## src/rtl/mem_wb_stage.sv

```systemverilog
// MEM/WB pipeline register: load extension, write-back select and retired-instruction counter.
// Optional HALT capture and freeze is enabled by defining MEM_WB_HALT_DETECT_EN.
module mem_wb_stage #(
  parameter int BITS_SIZE      = 32,
  parameter int BITS_REG       = 5,
  parameter int BITS_EXTENSION = 2
) (
  input  logic                      i_clk,
  input  logic                      i_reset,
  input  logic                      i_step,
  input  logic                      i_flush,
  input  logic                      i_valid,
  input  logic [BITS_SIZE-1:0]      i_mem_data,
  input  logic [BITS_SIZE-1:0]      i_alu_result,
  input  logic [BITS_SIZE-1:0]      i_pc_link,
  input  logic [BITS_REG-1:0]       i_rd,
  input  logic                      i_reg_write,
  input  logic                      i_mem_to_reg,
  input  logic                      i_link,
  input  logic [BITS_EXTENSION-1:0] i_load_ext,
  input  logic                      i_load_unsigned,
  input  logic                      i_halt,
  output logic [BITS_SIZE-1:0]      o_wb_data,
  output logic [BITS_REG-1:0]       o_wb_rd,
  output logic                      o_wb_reg_write,
  output logic [BITS_SIZE-1:0]      o_retired_count,
  output logic                      o_halt
);

  localparam logic [BITS_EXTENSION-1:0] EXT_BYTE = BITS_EXTENSION'(1);
  localparam logic [BITS_EXTENSION-1:0] EXT_HALF = BITS_EXTENSION'(2);

  logic [BITS_SIZE-1:0] ext_data;
  logic [BITS_SIZE-1:0] wb_value;

  logic [BITS_SIZE-1:0] wb_data_q, wb_data_d;
  logic [BITS_REG-1:0]  wb_rd_q, wb_rd_d;
  logic                 wb_reg_write_q, wb_reg_write_d;
  logic [BITS_SIZE-1:0] retired_q, retired_d;
  logic                 halted;

  // Fill the whole word with the sign (or zero), then overlay the loaded low bits.
  always_comb begin
    ext_data = i_mem_data;
    case (i_load_ext)
      EXT_BYTE: begin
        ext_data      = {BITS_SIZE{i_mem_data[7] & ~i_load_unsigned}};
        ext_data[7:0] = i_mem_data[7:0];
      end
      EXT_HALF: begin
        ext_data       = {BITS_SIZE{i_mem_data[15] & ~i_load_unsigned}};
        ext_data[15:0] = i_mem_data[15:0];
      end
      default: ext_data = i_mem_data;
    endcase
  end

  always_comb begin
    if (i_link)
      wb_value = i_pc_link;
    else if (i_mem_to_reg)
      wb_value = ext_data;
    else
      wb_value = i_alu_result;
  end

`ifdef MEM_WB_HALT_DETECT_EN
  logic halt_q, halt_d;
  assign halted = halt_q;
  assign o_halt = halt_q;
`else
  assign halted = 1'b0;
  assign o_halt = 1'b0;
  logic unused_halt;
  assign unused_halt = i_halt;
`endif

  always_comb begin
    wb_data_d      = wb_data_q;
    wb_rd_d        = wb_rd_q;
    wb_reg_write_d = wb_reg_write_q;
    retired_d      = retired_q;
`ifdef MEM_WB_HALT_DETECT_EN
    halt_d         = halt_q;
`endif
    if (!halted && i_step) begin
      if (i_flush) begin
        wb_data_d      = '0;
        wb_rd_d        = '0;
        wb_reg_write_d = 1'b0;
      end else begin
        wb_data_d      = wb_value;
        wb_rd_d        = i_rd;
        // Writes to r0 and from empty slots never reach the register file.
        wb_reg_write_d = i_reg_write & i_valid & (i_rd != '0);
        if (i_valid)
          retired_d = retired_q + BITS_SIZE'(1);
`ifdef MEM_WB_HALT_DETECT_EN
        halt_d = i_valid & i_halt;
`endif
      end
    end
  end

  always_ff @(posedge i_clk or negedge i_reset) begin
    if (!i_reset) begin
      wb_data_q      <= '0;
      wb_rd_q        <= '0;
      wb_reg_write_q <= 1'b0;
      retired_q      <= '0;
`ifdef MEM_WB_HALT_DETECT_EN
      halt_q         <= 1'b0;
`endif
    end else begin
      wb_data_q      <= wb_data_d;
      wb_rd_q        <= wb_rd_d;
      wb_reg_write_q <= wb_reg_write_d;
      retired_q      <= retired_d;
`ifdef MEM_WB_HALT_DETECT_EN
      halt_q         <= halt_d;
`endif
    end
  end

  assign o_wb_data       = wb_data_q;
  assign o_wb_rd         = wb_rd_q;
  assign o_wb_reg_write  = wb_reg_write_q;
  assign o_retired_count = retired_q;

endmodule
```

## config.mk

```make
export PLATFORM = asap7
export DESIGN_NAME = mem_wb_stage
export DESIGN_NICKNAME = d
export VERILOG_FILES = /design/src/rtl/mem_wb_stage.sv
export SDC_FILE = /design/constraint.sdc
export NUM_CORES = 1
export LEC_CHECK = 0
export ABC_AREA = 1
export BUFFER_PORTS_ARGS = -buffer_cell BUFx4_ASAP7_75t_R
export CORE_AREA = 1 1 15.1 12.5
export CORNER = WC
export CTS_BUF_LIST = BUFx16f_ASAP7_75t_R
export CTS_CLUSTER_SIZE = 14
export DETAILED_ROUTE_END_ITERATION = 12
export DIE_AREA = 0 0 16.1 13.5
export PLACE_DENSITY = 0.79
export SLEW_MARGIN = 10
export SYNTH_ARGS = -nofsm -noshare
export SYNTH_HDL_FRONTEND = slang
export SYNTH_SLANG_ARGS = --single-unit
```

## constraint.sdc

```tcl
# times in ps, capacitances in fF
create_clock -name i_clk -period 390 [get_ports i_clk]
set_clock_uncertainty 5 [all_clocks]
set_input_delay 0 -clock i_clk [delete_from_list [all_inputs] [get_ports i_clk]]
set_output_delay 0 -clock i_clk [all_outputs]
set_load 2 [all_outputs]
```

==> results of run 1 <==
-- flip-flops by register name, indices dropped and copies added (netlist names) --
name             count
o_retired_count     32
o_wb_data           32
o_wb_rd              5
o_wb_reg_write       1
-- how the worst max path moves through the flow --
stage                                         start                               to  cells after the start
finish               o_retired_count[2]$_DFFE_PN0P_  o_retired_count[31]$_DFFE_PN0P_                      6
floorplan           o_retired_count[11]$_DFFE_PN0P_  o_retired_count[23]$_DFFE_PN0P_                      6
CTS                  o_retired_count[2]$_DFFE_PN0P_  o_retired_count[23]$_DFFE_PN0P_                      6
global route         o_retired_count[2]$_DFFE_PN0P_  o_retired_count[31]$_DFFE_PN0P_                      6
global placement     o_retired_count[2]$_DFFE_PN0P_  o_retired_count[23]$_DFFE_PN0P_                      6
detailed placement   o_retired_count[4]$_DFFE_PN0P_  o_retired_count[28]$_DFFE_PN0P_                      7
-- layer usage --
metal	global-route usage	up-vias
M7	0	-
M6	0	0
M5	0.0282	0
M4	0.0611	92
M3	0.188	401
M2	0.218	3068
M1	-	2321
-- kinds of logic after synthesis --
kind of cell | count (synthesis) | synth area share
simple gates | 203 | 0.280
compound gates | 131 | 0.206
other cells | 2 | 0.00117
buf+inv | 139 | 0.107
flops | 70 | 0.356
xor+xnor | 23 | 0.0494
-- worst register-to-register path: cells and delay by family, from the launching register on --
kind	cells	stage delay, ps
xor gates and xnor gates	1	48
and+or+nand+nor	5	184
DFF	1	114
-- cell usage in the layout (no fill, tap or decap), types with 3 or more instances in the layout --
master       count
OR2x2           16
AO22x1           6
NAND3x1         24
NOR2x2           3
NOR3x1           4
AOI22x1          8
OAI22x1          8
OA21x2          11
AOI21x1         20
XOR2x2          22
AND2x2           7
INVx2            7
NAND2x1         76
BUFx3            3
DFFASRHQNx1     70
BUFx2           70
OAI21x1         59
AO21x1          10
NOR2x1          53
BUFx16f          9
TIEHIx1         70
OA211x2          8
AND3x1          11
BUFx4          181
INVx1          106
-- layout make-up --
class,instances,share of cell area
flip-flops and latches,70,0.253
tie cells,71,0.0296
multi-input cells,357,0.382
clock buffers,9,0.0275
repair buffers,256,0.230
well taps,84,0.0233
inverters,112,0.0476
clock inverters,7,0.00750
-- power by group --
group | internal [mW] | total, mW | switching, mW
clock network | 0.130 | 0.208 | 0.0775
logic | 0.0962 | 0.190 | 0.0932
registers | 0.147 | 0.162 | 0.0148
total | 0.374 | 0.560 | 0.185
-- through the flow --
stage | std cells | total power [mW] | setup TNS, ps
2_1_floorplan | 637 | 0.271 | 0
5_1_grt | 966 | 0.581 | -8.36
6_report | 966 | 0.560 | 0
3_3_place_gp | 897 | 0.340 | 0
3_5_place_dp | 897 | 0.342 | 0
4_1_cts | 961 | 0.558 | 0
-- timing repair --
item	in CTS	in global routing
setup endpoints to repair	0	6
gates resized for setup	0	1
endpoints found under the hold margin	106	0
setup buffers	0	5
hold buffers	48	0
==> impl_metrics.ini, run 1 <==
[yosys]
avgSynthCellArea_um2 = 0.131
synth_area_leaders = DFFASRHQNx1 (36%), OAI21x1 (9.2%), NAND2x1 (8.9%), NOR2x1 (6.3%), INVx1 (6.3%)
synth-seq-cells = 70
netlist_instances = 568
syn_area_um2 = 74.6
yosysTopAreaCellShare = 0.356
synth_ff_type = DFFASRHQNx1
yosysMostFrequentCell = INVx1
synth-async-reset-ratio = 1.00
synth_seq_area_share = 0.356
yosysTopAreaCell = DFFASRHQNx1
yosys-top-cells-count = INVx1 (107), NAND2x1 (76), DFFASRHQNx1 (70), OAI21x1 (59), NOR2x1 (54)
yosysWarnings = 1
synthDistinctLibCells = 38

[layout]
seq_area_um2 = 26.5
drive_gt1_frac = 0.400
utilization = 0.659
n_antenna_cell = 0
n_fill_cell = 794
area_delta_synth_final_pct = 40.6
multi_input_area_um2 = 40.1
nNetsFinal = 990
postLayoutCellArea_um2 = 105

[outcome]
outcome = complete, but fails checks
violations = negative hold slack

[placement]
post-place-ws_ps = 6.54
globalplace.congestion = 0.594
io_buffer_count = 181
dp_hpwl_mm = 1.40
placed_cell_area_um2 = 97.3

[power_and_ir_drop]
p_per_area_nw_per_um2 = 5340
leakagePower_nw = 1180
ir_drop_mv = 3.05

[worst_setup_path]
cp-start-kind = register
cp_cell_sequence = NOR2x2 -> NAND2x2 -> NOR2x1 -> AND3x1 -> NAND2x1 -> XOR2x2
cpLargestDelayFamily = simple AND/OR/NAND/NOR gates
crit_fanout = 4
critPathMaxStageDelay_ps = 114
worstPathArrival_ps = 411
timing.rr.end = o_retired_count[31]$_DFFE_PN0P_
rrSetupSlack_ps = 6
cp_num_buf_inv = 0
end_kind = register
critPathRequiredTime_ps = 417
reg2regPathDepth = 6
crit_slowest_cell = DFFASRHQNx1
r2r-start = o_retired_count[2]$_DFFE_PN0P_
path_class = reg2reg

[clocking]
cts_sinks = 70
clockBufferDepth = 2
numCtsBuffers = 9
clkTransAtPathRegs_ps = 15
htree_levels = 3
ctsRootBufferMaster = BUFx16f
clk_latency_ps = 65
cts_tree = done

[run]
drv_cap = 0

[floorplan]
dieArea_um2 = 217
io_pins = 184
start_util = 0.469
die_x_um = 16.1
core-area_um2 = 159
row_count = 42
fp.dieH_um = 13.5

[routing]
drc = 0
wl_per_cell_um = 1.78
detail_route.iter0.violations = 122
ant_nets = 0
top_layer_used = M5
wl_mm = 1.72
drt-m2-wl_um = 615
num_vias = 5882
dr_wl_m3_um = 785
dr.pass1.iters = 3
m4WireLength_um = 242
via_per_inst = 6.09

[timing]
hold_violations = 8
slew_viol_final = 0
fmaxAchievable_ghz = 2.60
min_period_over_period = 0.985
max_slew_margin = 0.0333
fin_ws_ps = 5.77
holdWs_ps = -8.91
period_minus_slack_ps = 384
worst_slew_pin_slew_ps = 309
rsz0062_at_grt = yes
setup_viol = 0

[global_route]
grt_pass1_vias = 5964
grt_pass1_wl_mm = 2.82
grt_max_degree = 71
track_usage = 0.100
grt-ovfl-total = 0

[worst_hold_path]
hp-class = in2async
No activity file was read; power rests on OpenSTA's default activity.
==> run 2: changes to the inputs <==
--- a/config.mk
+++ b/config.mk
@@ -14,6 +14,7 @@
 export DETAILED_ROUTE_END_ITERATION = 12
 export DIE_AREA = 0 0 16.1 13.5
 export PLACE_DENSITY = 0.79
+export SETUP_SLACK_MARGIN = 15.0
 export SLEW_MARGIN = 10
 export SYNTH_ARGS = -nofsm -noshare
 export SYNTH_HDL_FRONTEND = slang
==> constraint.sdc (replaced) <==
# times in ps, capacitances in fF
create_clock -name i_clk -period 330 [get_ports i_clk]
set_clock_uncertainty 5 [all_clocks]
set_input_delay 0 -clock i_clk [delete_from_list [all_inputs] [get_ports i_clk]]
set_output_delay 0 -clock i_clk [all_outputs]
set_load 2 [all_outputs]
==> run 2 against run 1 <==
Against the previous run:
- the flow finishes with violations (negative setup slack)
- routed wire length is 6.1% higher
- first-iteration DRC count down 29%
- sequential share of layout area shrank 1.2 points
- clock-buffer cell count is the same
- register-to-register slack worse by 46 ps
- global-route usage increased by 0.60 points
- hold slack improved by 10 ps
- non-clock buffer count rose by 55
- combinational power rose by 37%
- critical path type unchanged
- highest routed layer unchanged
==> impl_metrics.ini, run 2 (synthesis results as in run 1) <==
[worst_setup_path]
r2r-start = o_retired_count[0]$_DFFE_PN0P_
reg2regPathDepth = 6
timing.rr.end = o_retired_count[27]$_DFFE_PN0P_
path_class = reg2reg
crit_fanout = 4
worstPathArrival_ps = 397
end_kind = register
rrSetupSlack_ps = -40
critPathRequiredTime_ps = 357
cp-start-kind = register

[global_route]
track_usage = 0.106
grt_pass1_wl_mm = 2.98
grt_max_degree = 34
grt-ovfl-total = 0
grt_pass1_vias = 6221

[clocking]
clockBufferDepth = 2
clk_latency_ps = 66
clkTransAtPathRegs_ps = 15
ctsRootBufferMaster = BUFx16f
htree_levels = 3
cts_sinks = 70
numCtsBuffers = 9
cts_tree = done

[timing]
fin_ws_ps = -40.0
min_period_over_period = 1.12
setup_viol = 28
max_slew_margin = 0.250
hold_violations = 0
worst_slew_pin_slew_ps = 240
period_minus_slack_ps = 370
rsz0062_at_grt = yes
slew_viol_final = 0
fmaxAchievable_ghz = 2.70
holdWs_ps = 1.13

[outcome]
violations = negative setup slack
outcome = complete, but fails checks

[layout]
mostFrequentLayoutCells = BUFx4 (180), INVx1 (106), BUFx2 (105)
nNetsFinal = 1045
final_common_cell = BUFx4
n_antenna_cell = 0
fin_cells = 1021
area_delta_synth_final_pct = 47.8
drive_gt1_frac = 0.448

[routing]
ant_nets = 0
dr.pass1.iters = 4
drc = 0
via_per_inst = 5.96
wl_per_cell_um = 1.78
detail_route.iter0.violations = 87
num_vias = 6090
wl_mm = 1.82

[floorplan]
core-area_um2 = 159
fp.dieH_um = 13.5
dieArea_um2 = 217
die_x_um = 16.1
start_util = 0.469
row_count = 42
io_pins = 184

[run]
drv_cap = 0

[worst_hold_path]
min_from = i_pc_link[27]
min_path_cells = 4
hp-class = in2reg
holdPathEnd = o_wb_data[27]$_DFFE_PN0P_

[power_and_ir_drop]
ir_drop_mv = 4.72
power_mw = 0.687
leakagePower_nw = 1320
p_per_area_nw_per_um2 = 6230

[placement]
io_buffer_count = 181
dp.cells = 943
globalplace.congestion = 0.584
dp_hpwl_mm = 1.46
-- run 2: cell types whose count changed in the layout (fill, tap and decap cells not counted), sizes merged --
cell | before | now
INV | 118 | 119
BUF | 265 | 320
CKINVDC | 1 | 0
-- run 2: worst max-delay path, stage by stage, from the launching register on --
cell         delay (ps)
DFFASRHQNx1         105
NOR2x2               43
NAND2x2              37
NOR2x2               31
AND3x1               46
NAND2x1              17
XOR2x2               49
-- run 2: repair_timing --
action / 4_1_cts / 5_1_grt
gates resized for setup: 16 / 7
hold buffers: 49 / 1
pin swaps: 17 / 11
endpoints found under the setup margin: 29 / 31
endpoints found under the hold margin: 70 / 1
setup buffers: 11 / 3
-- run 2: worst max-delay path by stage --
stage	start	cells past startpoint	slack [ps]	endpoint
floorplan	o_retired_count[5]$_DFFE_PN0P_	6	-36	o_retired_count[23]$_DFFE_PN0P_
detailed placement	o_retired_count[7]$_DFFE_PN0P_	6	-40	o_retired_count[23]$_DFFE_PN0P_
global placement	o_retired_count[7]$_DFFE_PN0P_	6	-31	o_retired_count[23]$_DFFE_PN0P_
global route	o_retired_count[0]$_DFFE_PN0P_	6	-50	o_retired_count[27]$_DFFE_PN0P_
CTS	o_retired_count[7]$_DFFE_PN0P_	6	-36	o_retired_count[23]$_DFFE_PN0P_
finish	o_retired_count[0]$_DFFE_PN0P_	6	-40	o_retired_count[27]$_DFFE_PN0P_
-- run 2: layer usage --
metal,vias up,track usage,wire length (µm)
M1,2431,-,-
M2,3177,0.228,645
M3,390,0.207,864
M4,92,0.0529,232
M5,0,0.0351,76
M6,0,0,0
M7,-,0,0
-- run 2: layout make-up --
type	instances	area, µm²
clock inverters	7	0.408
well taps	84	2.45
inverters	112	5.03
repair buffers	311	29.0
flip-flops and latches	70	26.5
clock buffers	9	2.89
tie cells	71	3.11
fillers	804	48.9
multi-input cells	357	40.9
-- run 2: report_power, final --
group          switching [mW]  total [mW]  internal, mW
logic                   0.124       0.261         0.136
clock network          0.0853       0.235         0.150
registers              0.0169       0.191         0.174
total                   0.226       0.687         0.460
-- run 2: stage by stage --
stage	setup TNS, ps	setup WS [ps]	instance area (µm²)	util
finish	-788	-40.0	110	0.693
global route	-1056	-50.0	110	0.693
CTS	-632	-35.5	110	0.690
detailed placement	-593	-40.0	102	0.638
global placement	-459	-30.9	102	0.638
floorplan	-390	-36.2	78.0	-
==> run 3: changes to the inputs <==
--- a/config.mk
+++ b/config.mk
@@ -14,7 +14,6 @@
 export DETAILED_ROUTE_END_ITERATION = 12
 export DIE_AREA = 0 0 16.1 13.5
 export PLACE_DENSITY = 0.79
-export SETUP_SLACK_MARGIN = 15.0
 export SLEW_MARGIN = 10
 export SYNTH_ARGS = -nofsm -noshare
 export SYNTH_HDL_FRONTEND = slang
==> run 3 against run 2 <==
Against the previous run:
- the run still ends with negative setup slack unresolved
- power down 2.0%
- cell area up 0.38%
- setup slack worse by 2.3 ps
- critical path depth unchanged
- sequential share of layout area down 0.092 points
- sequential power about the same
- global-route usage about the same
- utilization up 0.27 points
- first-iteration DRC count up 8.0%
- die area unchanged
- hold slack better by 0.85 ps
- critical path type unchanged
==> impl_metrics.ini, run 3 (synthesis results as in run 1) <==
[global_route]
grt_pass1_wl_mm = 2.98
use_m3 = 0.207
m4_usage = 0.0516
top_usage_layer = M2
grt_pass1_vias = 6269
track_usage = 0.106
grt-ovfl-total = 0
grt.m2_usage = 0.223
grt_max_degree = 37

[power_and_ir_drop]
p_clk_frac = 0.344
p_switching_mw = 0.216
swShare = 0.321
comb_power_share = 0.374
power_frac_seq = 0.282
ir_drop_mv = 4.57
leakagePower_nw = 1330
p_per_area_nw_per_um2 = 6080
internal-power_mw = 0.456

[timing]
rsz0062_at_grt = yes
fin_ws_ps = -42.3
period_minus_slack_ps = 372
slew_viol_final = 0
min_period_over_period = 1.13
fmaxAchievable_ghz = 2.69
setup_viol = 27
worst_slew_pin_slew_ps = 244
finalSetupTns_ps = -749
max_slew_margin = 0.236
hold_violations = 0

[worst_setup_path]
crit_fanout = 4
reg2regPathDepth = 6
end_kind = register
timing.rr.end = o_retired_count[27]$_DFFE_PN0P_
cp-start-kind = register
r2r-start = o_retired_count[16]$_DFFE_PN0P_
worstPathArrival_ps = 399
path_class = reg2reg
rrSetupSlack_ps = -42
critPathRequiredTime_ps = 356

[worst_hold_path]
min_path_cells = 4
min_from = i_pc_link[5]
holdPathEnd = o_wb_data[5]$_DFFE_PN0P_
hp-class = in2reg

[layout]
n_antenna_cell = 0
drive_gt1_frac = 0.448
nNetsFinal = 1053
final_common_cell = BUFx4
area_delta_synth_final_pct = 48.4
mostFrequentLayoutCells = BUFx4 (180), BUFx2 (112), INVx1 (110)
utilization = 0.696

[run]
drv_cap = 0

[clocking]
clkTransAtPathRegs_ps = 15
numCtsBuffers = 9
cts_sinks = 70
cts_tree = done
clockBufferDepth = 2
clk_latency_ps = 65
ctsRootBufferMaster = BUFx16f
htree_levels = 3

[outcome]
outcome = complete, but fails checks
violations = negative setup slack

[placement]
post-place-ws_ps = -39.1
globalplace.congestion = 0.594
io_buffer_count = 181
dp_hpwl_mm = 1.48

[floorplan]
row_count = 42
io_pins = 184
start_util = 0.469
fp.dieH_um = 13.5
die_x_um = 16.1
dieArea_um2 = 217
core-area_um2 = 159

[routing]
num_vias = 6135
detail_route.iter0.violations = 94
wl_per_cell_um = 1.76
ant_nets = 0
drc = 0
drt-m2-wl_um = 642
via_per_inst = 5.96
wl_mm = 1.81
dr_wl_m3_um = 851
dr.pass1.iters = 4
m4WireLength_um = 229
## run 3: cell types whose count changed in the layout (fill, tap and decap cells not counted), moves of 2 or more
cell,change
NOR2x1,-2
BUFx2,+7
INVx1,+4
INVx3,-2
NOR2x2,+2
INVx2,-2
## run 3: per-stage QoR
stage,power [mW],hold WS (ps),instance area (µm²),std cells
after floorplan,0.322,-33.2,78.0,637
after global placement,0.420,31.8,102,945
after detailed placement,0.422,30.8,102,945
after CTS,0.666,0.0910,110,1024
after global routing,0.697,1.10,111,1029
final,0.674,1.98,111,1029
## run 3: final cells by class
type                       count  area (µm²)
multi-input combinational    357        40.8
clock buffer                   9        2.89
clock inverter                 7       0.335
fill                         773        48.5
tap                           84        2.45
inverter                     112        5.02
tie                           71        3.11
sequential                    70        26.5
timing repair buffer         319        29.6
## run 3: how the worst max path moves through the flow
stage	start	slack (ps)	endpoint	cells past startpoint
floorplan	o_retired_count[5]$_DFFE_PN0P_	-36	o_retired_count[23]$_DFFE_PN0P_	6
global placement	o_retired_count[0]$_DFFE_PN0P_	-35	o_retired_count[31]$_DFFE_PN0P_	6
detailed placement	o_retired_count[9]$_DFFE_PN0P_	-39	o_retired_count[23]$_DFFE_PN0P_	6
CTS	o_retired_count[1]$_DFFE_PN0P_	-40	o_retired_count[28]$_DFFE_PN0P_	7
global route	o_retired_count[11]$_DFFE_PN0P_	-54	o_retired_count[26]$_DFFE_PN0P_	7
finish	o_retired_count[16]$_DFFE_PN0P_	-42	o_retired_count[27]$_DFFE_PN0P_	6
## run 3: critical path, cell delays in order, from the launching register on
cell,delay (ps)
DFFASRHQNx1,124
NOR2x2,40
NAND2x1,26
NOR3x1,37
BUFx2,40
NAND2x1,16
XOR2x2,49
## run 3: per-layer routing
| metal | share of wire | vias up |
|---|---|---|
| M7 | 0 | - |
| M6 | 0 | 0 |
| M5 | 0.049 | 2 |
| M4 | 0.13 | 96 |
| M3 | 0.47 | 412 |
| M2 | 0.35 | 3178 |
| M1 | - | 2447 |
## run 3: power groups by stage
stage          Sequential [mW]  Clock, mW  Combinational [mW]
6_report                 0.190      0.231               0.252
5_1_grt                  0.191      0.240               0.265
4_1_cts                  0.190      0.233               0.244
3_5_place_dp             0.192          0               0.230
3_3_place_gp             0.192          0               0.228
2_1_floorplan            0.194          0               0.129
## run 3: repair_timing
action	in CTS	in global routing
endpoints found under the hold margin	74	0
setup buffers	4	5
resized for setup	7	16
setup endpoints to repair	28	29
pin swaps	15	13
hold buffers	59	0
